==> config.mk <==
export PLATFORM = asap7
export DESIGN_NAME = ripple_count_sampler
export DESIGN_NICKNAME = d
export VERILOG_FILES = /design/src/rtl/ripple_count_sampler.sv
export SDC_FILE = /design/constraint.sdc
export NUM_CORES = 1
export LEC_CHECK = 0
export BUFFER_PORTS_ARGS = -buffer_cell BUFx2_ASAP7_75t_R
export CORE_ASPECT_RATIO = 1.4
export CORE_MARGIN = 1
export CORE_UTILIZATION = 45
export CORNER = TC
export DETAILED_ROUTE_END_ITERATION = 12
export PLACE_DENSITY = 0.73
export SLEW_MARGIN = 20
export SYNTH_ARGS = -nofsm -noshare
export SYNTH_HDL_FRONTEND = slang
export SYNTH_SLANG_ARGS = --single-unit
==> constraint.sdc <==
# times in ps, capacitances in fF
create_clock -name clk -period 500 [get_ports clk]
set_clock_uncertainty 15 [all_clocks]
set_input_delay 100 -clock clk [delete_from_list [all_inputs] [get_ports clk]]
set_output_delay 100 -clock clk [all_outputs]
set_load 5 [all_outputs]
==> src/rtl/ripple_count_sampler.sv <==
// Brings the asynchronous 4-bit ripple count into the clk domain, rejects ripple
// transients, extends the count with wrap-tracked high bits and flags skips/matches.
module ripple_count_sampler #(
   parameter int EXT_W         = 4,
   parameter int STABLE_CYCLES = 2
) (
   input  logic               clk,
   input  logic               reset,
   input  logic [3:0]         cnt_in,
   input  logic [EXT_W+3:0]   match_val,
   input  logic               match_en,
   input  logic               irq_clr,
   output logic [EXT_W+3:0]   count_out,
   output logic               count_valid,
   output logic               wrap_pulse,
   output logic               skip_err,
   output logic               match_irq
);

   localparam logic [2:0]       STAB_MAX = 3'(STABLE_CYCLES);
   localparam logic [EXT_W-1:0] EXT_ONE  = EXT_W'(1'b1);

   logic [3:0]       s1_r;
   logic [3:0]       s2_r;
   logic [3:0]       s3_r;
   logic [2:0]       stab_cnt_r;
   logic [3:0]       acc_r;
   logic [EXT_W-1:0] ext_r;

   logic [2:0]       stab_next_s;
   logic [3:0]       acc_inc_s;
   logic             accept_s;
   logic             wrap_s;
   logic             skip_s;
   logic             match_set_s;

   assign count_out = {ext_r, acc_r};

   // Acceptance fires on the edge where the stability count reaches its target,
   // so a value must sit unchanged at s2 for STABLE_CYCLES+1 edges.
   always_comb begin
      stab_next_s = 3'd0;
      acc_inc_s   = acc_r + 4'd1;
      if (s2_r == s3_r) begin
         if (stab_cnt_r >= STAB_MAX) begin
            stab_next_s = STAB_MAX;
         end else begin
            stab_next_s = stab_cnt_r + 3'd1;
         end
      end else begin
         stab_next_s = 3'd0;
      end
      accept_s    = (stab_next_s == STAB_MAX) && (s2_r != acc_r);
      wrap_s      = accept_s && (s2_r < acc_r);
      skip_s      = accept_s && (s2_r != acc_inc_s);
      match_set_s = count_valid && match_en && (count_out == match_val);
   end

   // Two-flop synchronizer plus a third stage used only for stability compare.
   always_ff @(posedge clk or negedge reset) begin
      if (!reset) begin
         s1_r <= 4'd0;
         s2_r <= 4'd0;
         s3_r <= 4'd0;
      end else begin
         s1_r <= cnt_in;
         s2_r <= s1_r;
         s3_r <= s2_r;
      end
   end

   // Stability window counter.
   always_ff @(posedge clk or negedge reset) begin
      if (!reset) begin
         stab_cnt_r <= 3'd0;
      end else begin
         stab_cnt_r <= stab_next_s;
      end
   end

   // Accepted low nibble and wrap-extended high bits; ext overflows silently.
   always_ff @(posedge clk or negedge reset) begin
      if (!reset) begin
         acc_r <= 4'd0;
         ext_r <= '0;
      end else if (accept_s) begin
         acc_r <= s2_r;
         if (wrap_s) begin
            ext_r <= ext_r + EXT_ONE;
         end
      end
   end

   // Single-cycle update and wrap strobes.
   always_ff @(posedge clk or negedge reset) begin
      if (!reset) begin
         count_valid <= 1'b0;
         wrap_pulse  <= 1'b0;
      end else begin
         count_valid <= accept_s;
         wrap_pulse  <= wrap_s;
      end
   end

   // Sticky flags: a set in the same cycle as irq_clr wins over the clear.
   always_ff @(posedge clk or negedge reset) begin
      if (!reset) begin
         skip_err  <= 1'b0;
         match_irq <= 1'b0;
      end else begin
         if (skip_s) begin
            skip_err <= 1'b1;
         end else if (irq_clr) begin
            skip_err <= 1'b0;
         end
         if (match_set_s) begin
            match_irq <= 1'b1;
         end else if (irq_clr) begin
            match_irq <= 1'b0;
         end
      end
   end

endmodule

==> results of run 1 <==
[layout by cell type, fill, tap and decap left out]
cell and n:
XOR2x2_ASAP7_75t_R 6, AND3x1_ASAP7_75t_R 2, NOR2x1_ASAP7_75t_R 2, BUFx8_ASAP7_75t_R 1
AND5x2_ASAP7_75t_R 2, XNOR2x1_ASAP7_75t_R 6, AO21x1_ASAP7_75t_R 4, INVx2_ASAP7_75t_R 1
MAJx2_ASAP7_75t_R 1, INVx1_ASAP7_75t_R 21, NAND2x1_ASAP7_75t_R 8, OA21x2_ASAP7_75t_R 5
OA211x2_ASAP7_75t_R 3, XNOR2x2_ASAP7_75t_R 7, BUFx2_ASAP7_75t_R 30, AND4x1_ASAP7_75t_R 1
AO32x1_ASAP7_75t_R 1, DFFASRHQNx1_ASAP7_75t_R 26, AND2x2_ASAP7_75t_R 3, OR3x1_ASAP7_75t_R 1
AND3x4_ASAP7_75t_R 1, TIEHIx1_ASAP7_75t_R 26, AOI21x1_ASAP7_75t_R 1, AND4x2_ASAP7_75t_R 3
AOI211x1_ASAP7_75t_R 1, OAI22x1_ASAP7_75t_R 1
[cell type report]
class	count	share of cell area
Multi-Input combinational cell	59	0.325
Inverter	22	0.0414
Clock buffer	4	0.0167
Timing Repair Buffer	27	0.0835
Tap cell	54	0.0668
Sequential cell	26	0.418
Tie cell	26	0.0482
[per-layer routing]
metal / global-route usage / part of all wire / vias to the layer above
M1: - / - / 420
M6: 0 / 0 / 0
M2: 0.0981 / 0.33 / 616
M5: 0.0285 / 0.063 / 0
M3: 0.125 / 0.55 / 43
M7: 0 / 0 / -
M4: 0.0191 / 0.060 / 21
[registers in the layout (all words and copies together), names as in the netlist]
name	cells
stab_cnt_r	2
s3_r	4
skip_err	1
count_valid	1
match_irq	1
s1_r	4
s2_r	4
acc_r	4
wrap_pulse	1
ext_r	4
[logic make-up (layout without fill, tap and decap cells)]
logic type	after synthesis	after routing
flip-flops	26	26
AND/OR/NAND/NOR	23	23
buffers and inverters	23	53
XOR/XNOR	19	19
other	1	26
AO/OA/AOI/OAI	16	16
adder cells (fa/ha/maj)	1	1
[report_power, final]
group          internal (W)  switching (W)
logic             0.0000222      0.0000229
clock network     0.0000129      0.0000177
registers         0.0000483     0.00000686
[per-stage QoR]
| step | hold WS [ps] | utilization | std cells | power, W |
|---|---|---|---|---|
| finish | 24.5 | 0.599 | 218 | 0.000131 |
| global route | 21.5 | 0.599 | 218 | 0.000135 |
| CTS | 24.9 | 0.599 | 218 | 0.000132 |
| detailed placement | 32.0 | 0.589 | 214 | 0.000102 |
| global placement | 31.9 | 0.589 | 214 | 0.000102 |
| floorplan | 31.6 | - | 134 | 0.0000915 |
[worst max-delay path by stage]
stage | endpoint | slack, ps | startpoint
after floorplan | ext_r[3] | 208 | acc_r[1]
after global placement | ext_r[3] | 186 | s2_r[3]
after detailed placement | ext_r[3] | 182 | s2_r[3]
after CTS | count_out[1] | 174 | acc_r[1]
after global routing | count_out[1] | 168 | acc_r[1]
final | count_out[1] | 177 | acc_r[1]
==> impl_metrics.env, run 1 <==
export IMPL_drt_initial_drc_count=35
export IMPL_rows=27
export IMPL_hold_path_class="in -> reg"
export IMPL_critical_path_data_arrival_time_ps=208
export IMPL_number_of_nets_with_antenna_violations_after_detailed_routing=0
export IMPL_final_net_count=181
export IMPL_ant_cells=0
export IMPL_post_cts_setup_buffer_count=0
export IMPL_place_ws_ps=182
export IMPL_peak_clock_frequency_supported_by_timing_mhz=3090
export IMPL_die_h_um=9.62
export IMPL_final_setup_violating_endpoints=0
export IMPL_netlist_area_um2=18.7
export IMPL_area_sequential_um2=9.86
export IMPL_worst_path_class_setup="reg -> out"
export IMPL_fp_dieArea_um2=71.7
export IMPL_synth_top_cell_by_area="DFFASRHQNx1_ASAP7_75t_R"
export IMPL_wl_m2_um=98
export IMPL_tns_ps=0
export IMPL_dominantRegCellSynth="DFFASRHQNx1_ASAP7_75t_R"
export IMPL_post_cts_resized_instances=0
export IMPL_detail_route_wl_per_cell_um=1.38
export IMPL_cts_sinks=26
export IMPL_post_drt_via_cell_ratio=5.05
export IMPL_critPathSlowestCell="DFFASRHQNx1_ASAP7_75t_R"
export IMPL_post_synth_fa_ha_maj_area_fraction=0.00702
export IMPL_floorplan_io_pins=28
export IMPL_finalHoldViolCount=0
export IMPL_cts_bufs_inserted=3
export IMPL_floorplan_die_width_um=7.45
export IMPL_detailroute_wirelength_m4_um=18
export IMPL_run_status="finished, final reports clean"
export IMPL_worst_path_stages=2
export IMPL_detailedPlacementHpwl_um=248
export IMPL_cts_max_level=1
export IMPL_holdPathEnd="s1_r[3]"
export IMPL_post_route_period_util=0.647
export IMPL_reg2regPathDepth=5
export IMPL_cts_hold_repair_buffers=0
export IMPL_area_growth_synth_to_final_pct=26.1
export IMPL_cts_root_buf="BUFx2_ASAP7_75t_R"
export IMPL_core_area_um2=39.4
export IMPL_fraction_of_the_yosys_area_taken_by_sequential_cells=0.527
export IMPL_cts_reportedPaths_clkPinSlew_ps=45
export IMPL_synth_compound_gate_area_share=0.0944
export IMPL_worstSetupStartpointType="register"
export IMPL_timing_hold_worst_path_depth=1
export IMPL_critPathRequiredTime_ps=385
export IMPL_rsz0062_at_grt="false"
export IMPL_drv_max_cap_violation_count=0
export IMPL_tritoncts_clock_tree="built"
export IMPL_n_fill_cell=220
export IMPL_synth_comb_area_leader="XOR/XNOR gates"
export IMPL_drc=0
export IMPL_crit_reg2reg_capture="ext_r[2]"
export IMPL_critical_path_buf_inv_count=2
export IMPL_max_slew_margin_rel=0.654
export IMPL_syn_inst=109
export IMPL_timing_final_crit_period_ps=323
export IMPL_library_cells_used_by_synthesis=25
export IMPL_netlist_top_cells_count="DFFASRHQNx1_ASAP7_75t_R, INVx1_ASAP7_75t_R, NAND2x1_ASAP7_75t_R"
export IMPL_synth_ff_latch_count=26
export IMPL_hold_path_startpoint="cnt_in[3]"
export IMPL_synth_yosys_warnings=1
export IMPL_grt_max_degree=27
export IMPL_drt_pass1_iter_count=2
export IMPL_timing_critical_path_cells="INVx1 -> BUFx2"
export IMPL_slew_violations=0
export IMPL_cp_end_kind="primary output"
export IMPL_reg2reg_slack_ps=179
export IMPL_totalWireLength_um=300
export IMPL_timing_final_ws_setup_ps=177
export IMPL_synth_simple_gate_area_share=0.141
export IMPL_placedInstanceArea_um2=23.2
export IMPL_path_delay_family="flip-flops"
export IMPL_port_buffer_count=27
export IMPL_clock_path_buffers=2
export IMPL_share_of_the_synthesized_area_in_the_top_cell_type=0.527
export IMPL_detailroute_wirelength_m3_um=164
export IMPL_cpPeakStageDelay_ps=89
export IMPL_grt_first_pass_wirelength_um=497
export IMPL_grt_overflow_total=0
export IMPL_leakagePower_nw=14.8
export IMPL_worst_path_max_fanout=5
export IMPL_post_synth_top_count_cell="DFFASRHQNx1_ASAP7_75t_R"
export IMPL_vdd_ir_drop_max_v=0.00281
export IMPL_worst_skew_pair_later_pin_latency_ps=52
export IMPL_cellPowerDensity_nw_per_um2=5560
export IMPL_worst_slew_pin_slew_ps=111
export IMPL_multiInputGateArea_um2=7.67
export IMPL_start_util=0.475
export IMPL_ys_top_cells_by_area="DFFASRHQNx1_ASAP7_75t_R, XNOR2x2_ASAP7_75t_R, XNOR2x1_ASAP7_75t_R"
export IMPL_syn_area_per_cell_um2=0.171
export IMPL_detailroute_via_count=1100
export IMPL_synth_async_sr_flop_share=1.00
export IMPL_global_route_usage_total=0.0556
export IMPL_drive_gt1_frac=0.384
export IMPL_number_of_global_route_vias_before_repair=1107
export IMPL_final_design_area_no_fill_um2=23.6
export IMPL_post_synth_xor_area_fraction=0.168
export IMPL_r2r_start="s2_r[3]"
export IMPL_gp_congestion=0.492
No activity file was read; power rests on OpenSTA's default activity.
==> run 2, diff against run 1 <==
- clock period: 500 -> 320 ps (I/O delays scaled with it)
==> impl_metrics.env, run 2 (synthesis results as in run 1) <==
export IMPL_floorplan_die_width_um=7.45
export IMPL_fp_dieArea_um2=71.7
export IMPL_grt_overflow_total=0
export IMPL_rows=27
export IMPL_post_route_period_util=0.919
export IMPL_tns_ps=0
export IMPL_cts_reportedPaths_clkPinSlew_ps=46
export IMPL_utilization=0.614
export IMPL_cts_max_level=1
export IMPL_cp_end_kind="register"
export IMPL_final_setup_violating_endpoints=0
export IMPL_path_delay_family="flip-flops"
export IMPL_timing_critical_path_cells="XNOR2x1 -> AND5x2 -> OA21x2 -> AND4x2 -> XNOR2x1"
export IMPL_hold_path_class="in -> async"
export IMPL_number_of_nets_with_antenna_violations_after_detailed_routing=0
export IMPL_worst_path_max_fanout=6
export IMPL_post_cts_resized_instances=0
export IMPL_detail_route_wl_per_cell_um=1.33
export IMPL_global_route_usage_total=0.0562
export IMPL_totalWireLength_um=301
export IMPL_gp_congestion=0.494
export IMPL_post_drt_via_cell_ratio=4.98
export IMPL_start_util=0.475
export IMPL_cts_bufs_inserted=3
export IMPL_area_growth_synth_to_final_pct=29.4
export IMPL_slew_violations=0
export IMPL_run_status="finished, final reports clean"
export IMPL_drc=0
export IMPL_cts_root_buf="BUFx2_ASAP7_75t_R"
export IMPL_commonest_non_fill_non_tap_cell_in_the_layout="BUFx2_ASAP7_75t_R"
export IMPL_vdd_ir_drop_max_v=0.00501
export IMPL_layout_common_cells="BUFx2_ASAP7_75t_R, DFFASRHQNx1_ASAP7_75t_R, TIEHIx1_ASAP7_75t_R, INVx1_ASAP7_75t_R, NAND2x1_ASAP7_75t_R"
export IMPL_tritoncts_clock_tree="built"
export IMPL_leakagePower_nw=15.5
export IMPL_timing_final_crit_period_ps=294
export IMPL_core_area_um2=39.4
export IMPL_detailedPlacementHpwl_um=253
export IMPL_floorplan_io_pins=28
export IMPL_ant_cells=0
export IMPL_crit_top_cell="XNOR2x1_ASAP7_75t_R"
export IMPL_critPathSlowestCell="DFFASRHQNx1_ASAP7_75t_R"
export IMPL_die_h_um=9.62
export IMPL_grt_max_degree=27
export IMPL_worst_slew_pin_slew_ps=109
export IMPL_number_of_global_route_vias_before_repair=1154
export IMPL_n_fill_cell=206
export IMPL_critical_path_data_arrival_time_ps=315
export IMPL_finalHoldViolCount=0
export IMPL_cpPeakStageDelay_ps=89
export IMPL_detailroute_via_count=1131
export IMPL_critPathRequiredTime_ps=341
export IMPL_drive_gt1_frac=0.416
export IMPL_drv_max_cap_violation_count=0
export IMPL_drt_initial_drc_count=22
export IMPL_worst_skew_pair_later_pin_latency_ps=52
export IMPL_critical_path_buf_inv_count=0
export IMPL_final_net_count=190
export IMPL_cellPowerDensity_nw_per_um2=8270
export IMPL_port_buffer_count=27
export IMPL_reg2reg_slack_ps=26
export IMPL_max_slew_margin_rel=0.660
export IMPL_peak_clock_frequency_supported_by_timing_mhz=3400
export IMPL_drt_pass1_iter_count=2
export IMPL_grt_first_pass_wirelength_um=498
export IMPL_rsz0062_at_grt="false"
export IMPL_worstSetupStartpointType="register"
export IMPL_cts_sinks=26
export IMPL_clock_path_buffers=2
export IMPL_worst_path_class_setup="reg -> reg"
## run 2: cell types whose count changed in the layout (fill, tap and decap cells not counted), sizes merged
cell,previous run,this run
BUF,31,39
INV,22,23
## run 2: stage by stage
stage               instances  power, W  hold WS [ps]  worst slack [ps]  instance area, µm²
floorplan                 134  0.000143          27.8              28.3                19.8
global placement          218  0.000160          31.7              28.5                23.5
detailed placement        218  0.000162          32.8              26.2                23.5
CTS                       227  0.000201          4.47              26.0                24.2
global route              227  0.000207         0.871              18.6                24.2
finish                    227  0.000200          4.45              26.0                24.2
## run 2: per-layer routing
layer	GRT usage	vias up	wire, µm
M1	-	436	-
M7	0	-	0
M3	0.130	52	169
M4	0.0185	21	22
M5	0.0297	0	18
M6	0	0	0
M2	0.0946	622	91
## run 2: final cells by class
| cell class | instances | area [µm²] | area share |
|---|---|---|---|
| flip-flops and latches | 26 | 9.86 | 0.407 |
| multi-input cells | 59 | 7.67 | 0.317 |
| repair buffers | 36 | 2.68 | 0.111 |
| well taps | 54 | 1.57 | 0.0651 |
| tie cells | 26 | 1.14 | 0.0470 |
| inverters | 22 | 0.977 | 0.0404 |
| clock buffers | 3 | 0.219 | 0.00904 |
| clock inverters | 1 | 0.0729 | 0.00301 |
## run 2: final timing paths
check,startpoint,to,cells after the start
setup / recovery,s2_r[3],ext_r[1],5
hold / removal,reset,stab_cnt_r[0],1
setup reg to reg,s2_r[3],ext_r[1],5
hold reg to reg,s1_r[0],s2_r[0],1
max in group asynchronous,reset,ext_r[0],1
min in group clk,cnt_in[2],s1_r[2],2
## run 2: timing repair
action,4_1_cts,5_1_grt
hold buffers,5,0
setup endpoints to repair,0,0
setup buffers,0,0
hold endpoints to repair,5,0
## run 2: power by group
| part | switching (W) | internal (W) | total [W] |
|---|---|---|---|
| registers | 0.00000862 | 0.0000754 | 0.0000840 |
| logic | 0.0000383 | 0.0000372 | 0.0000755 |
| clock network | 0.0000293 | 0.0000111 | 0.0000405 |
| total | 0.0000762 | 0.000124 | 0.000200 |
==> run 3, diff against run 2 <==
- GPL_ROUTABILITY_DRIVEN: unset -> 0
- PLACE_DENSITY: 0.73 -> 0.68
- clock period: 320 -> 360 ps (I/O delays scaled with it)
==> impl_metrics.env, run 3 (synthesis results as in run 1) <==
export IMPL_total_power_consumption_w=0.000175
export IMPL_cellPowerDensity_nw_per_um2=7370
export IMPL_post_cts_setup_buffer_count=0
export IMPL_worst_skew_pair_later_pin_latency_ps=51
export IMPL_number_of_nets_with_antenna_violations_after_detailed_routing=0
export IMPL_grt_max_degree=27
export IMPL_p_switching_w=0.0000669
export IMPL_cts_max_level=1
export IMPL_totalWireLength_um=303
export IMPL_reg2regPathDepth=5
export IMPL_detailroute_wirelength_m3_um=165
export IMPL_die_h_um=9.62
export IMPL_drv_max_cap_violation_count=0
export IMPL_tritoncts_clock_tree="built"
export IMPL_r2r_start="s2_r[3]"
export IMPL_max_slew_margin_rel=0.663
export IMPL_finalHoldViolCount=0
export IMPL_leakagePower_nw=14.9
export IMPL_drive_gt1_frac=0.399
export IMPL_port_buffer_count=27
export IMPL_ant_cells=0
export IMPL_detailedPlacementHpwl_um=253
export IMPL_detailroute_via_count=1118
export IMPL_critical_path_data_arrival_time_ps=343
export IMPL_floorplan_die_width_um=7.45
export IMPL_wl_m2_um=102
export IMPL_clock_path_buffers=2
export IMPL_peak_clock_frequency_supported_by_timing_mhz=3060
export IMPL_cp_end_kind="register"
export IMPL_comb_power_share=0.361
export IMPL_number_of_global_route_vias_before_repair=1101
export IMPL_timing_final_crit_period_ps=327
export IMPL_power_sequential_fraction=0.435
export IMPL_worstSetupEndpoint="ext_r[3]"
export IMPL_cts_root_buf="BUFx2_ASAP7_75t_R"
export IMPL_core_area_um2=39.4
export IMPL_worst_slew_pin_slew_ps=108
export IMPL_p_clk_frac=0.204
export IMPL_worstSetupStartpointType="register"
export IMPL_slew_violations=0
export IMPL_rsz0062_at_grt="false"
export IMPL_post_route_period_util=0.908
export IMPL_floorplan_io_pins=28
export IMPL_cts_bufs_inserted=3
export IMPL_p_sw_frac=0.382
export IMPL_drc=0
export IMPL_layout_common_cells="BUFx2_ASAP7_75t_R, DFFASRHQNx1_ASAP7_75t_R, TIEHIx1_ASAP7_75t_R, INVx1_ASAP7_75t_R, NAND2x1_ASAP7_75t_R"
export IMPL_drt_pass1_iter_count=2
export IMPL_detailroute_wirelength_m4_um=18
export IMPL_cts_reportedPaths_clkPinSlew_ps=45
export IMPL_tns_ps=0
export IMPL_detail_route_wl_per_cell_um=1.36
export IMPL_commonest_non_fill_non_tap_cell_in_the_layout="BUFx2_ASAP7_75t_R"
export IMPL_crit_reg2reg_capture="ext_r[3]"
export IMPL_global_route_usage_total=0.0555
export IMPL_grt_overflow_total=0
export IMPL_start_util=0.475
export IMPL_grt_first_pass_wirelength_um=517
export IMPL_fp_dieArea_um2=71.7
export IMPL_area_growth_synth_to_final_pct=27.1
export IMPL_startpoint="s2_r[3]"
export IMPL_rows=27
export IMPL_vdd_ir_drop_max_v=0.00358
export IMPL_hold_path_class="in -> reg"
export IMPL_power_report_internal_total_w=0.000108
export IMPL_drt_initial_drc_count=4
export IMPL_post_drt_via_cell_ratio=5.04
export IMPL_cts_sinks=26
export IMPL_worst_path_class_setup="reg -> reg"
export IMPL_final_setup_violating_endpoints=0
export IMPL_critPathRequiredTime_ps=376
export IMPL_reg2reg_slack_ps=33
export IMPL_final_net_count=185
export IMPL_run_status="finished, final reports clean"
export IMPL_post_cts_resized_instances=0
export IMPL_worst_path_max_fanout=14
[run 3: cell count changes in the layout (fill, tap and decap cells not counted), sizes merged]
cell / delta
BUF: -5
[run 3: metrics by stage]
step	cells	setup WS (ps)	area [µm²]	hold WS [ps]	utilization
floorplan	134	68.3	19.8	31.6	-
global placement	214	44.7	23.2	32.1	0.589
detailed placement	214	40.4	23.2	32.2	0.589
CTS	222	34.7	23.8	5.73	0.604
global route	222	27.1	23.8	5.50	0.604
finish	222	33.2	23.8	7.11	0.604
[run 3: per-layer routing]
metal  vias to the layer above  global-route usage  part of all wire
M7                           -                   0                 0
M6                           0                   0                 0
M5                           0              0.0220             0.056
M4                          19              0.0151             0.059
M3                          49               0.123              0.54
M2                         625               0.108              0.34
M1                         425                   -                 -
[run 3: layout make-up]
| class | instances | area [µm²] |
|---|---|---|
| timing repair buffer | 31 | 2.26 |
| fill | 219 | 15.6 |
| multi-input combinational | 59 | 7.67 |
| clock buffer | 3 | 0.219 |
| clock inverter | 1 | 0.0729 |
| tie | 26 | 1.14 |
| sequential | 26 | 9.86 |
| tap | 54 | 1.57 |
| inverter | 22 | 0.977 |
[run 3: worst max-delay path, stage by stage, from the launching register on]
cell,delay [ps]
DFFASRHQNx1_ASAP7_75t_R,90
XNOR2x1_ASAP7_75t_R,36
AND5x2_ASAP7_75t_R,45
OA21x2_ASAP7_75t_R,47
AND5x2_ASAP7_75t_R,47
XNOR2x1_ASAP7_75t_R,23
[run 3: what timing repair did]
action,4_1_cts,5_1_grt
hold buffers,4,0
setup endpoints to repair,0,0
hold endpoints to repair,4,0
[run 3: power by group through the flow]
stage                      Clock, W  Combinational, W  Sequential (W)
after floorplan                   0         0.0000499       0.0000772
after global placement            0         0.0000623       0.0000786
after detailed placement          0         0.0000627       0.0000788
after CTS                 0.0000368         0.0000637       0.0000765
after global routing      0.0000383         0.0000662       0.0000771
final                     0.0000357         0.0000632       0.0000763
[run 3: worst min-delay path by stage]
stage	start	cells after the start	slack, ps	end
after floorplan	s1_r[0]	1	32	s2_r[0]
after global placement	s1_r[1]	1	32	s2_r[1]
after detailed placement	s1_r[0]	1	32	s2_r[0]
after CTS	irq_clr	2	6	skip_err
after global routing	irq_clr	2	6	skip_err
final	irq_clr	2	7	skip_err
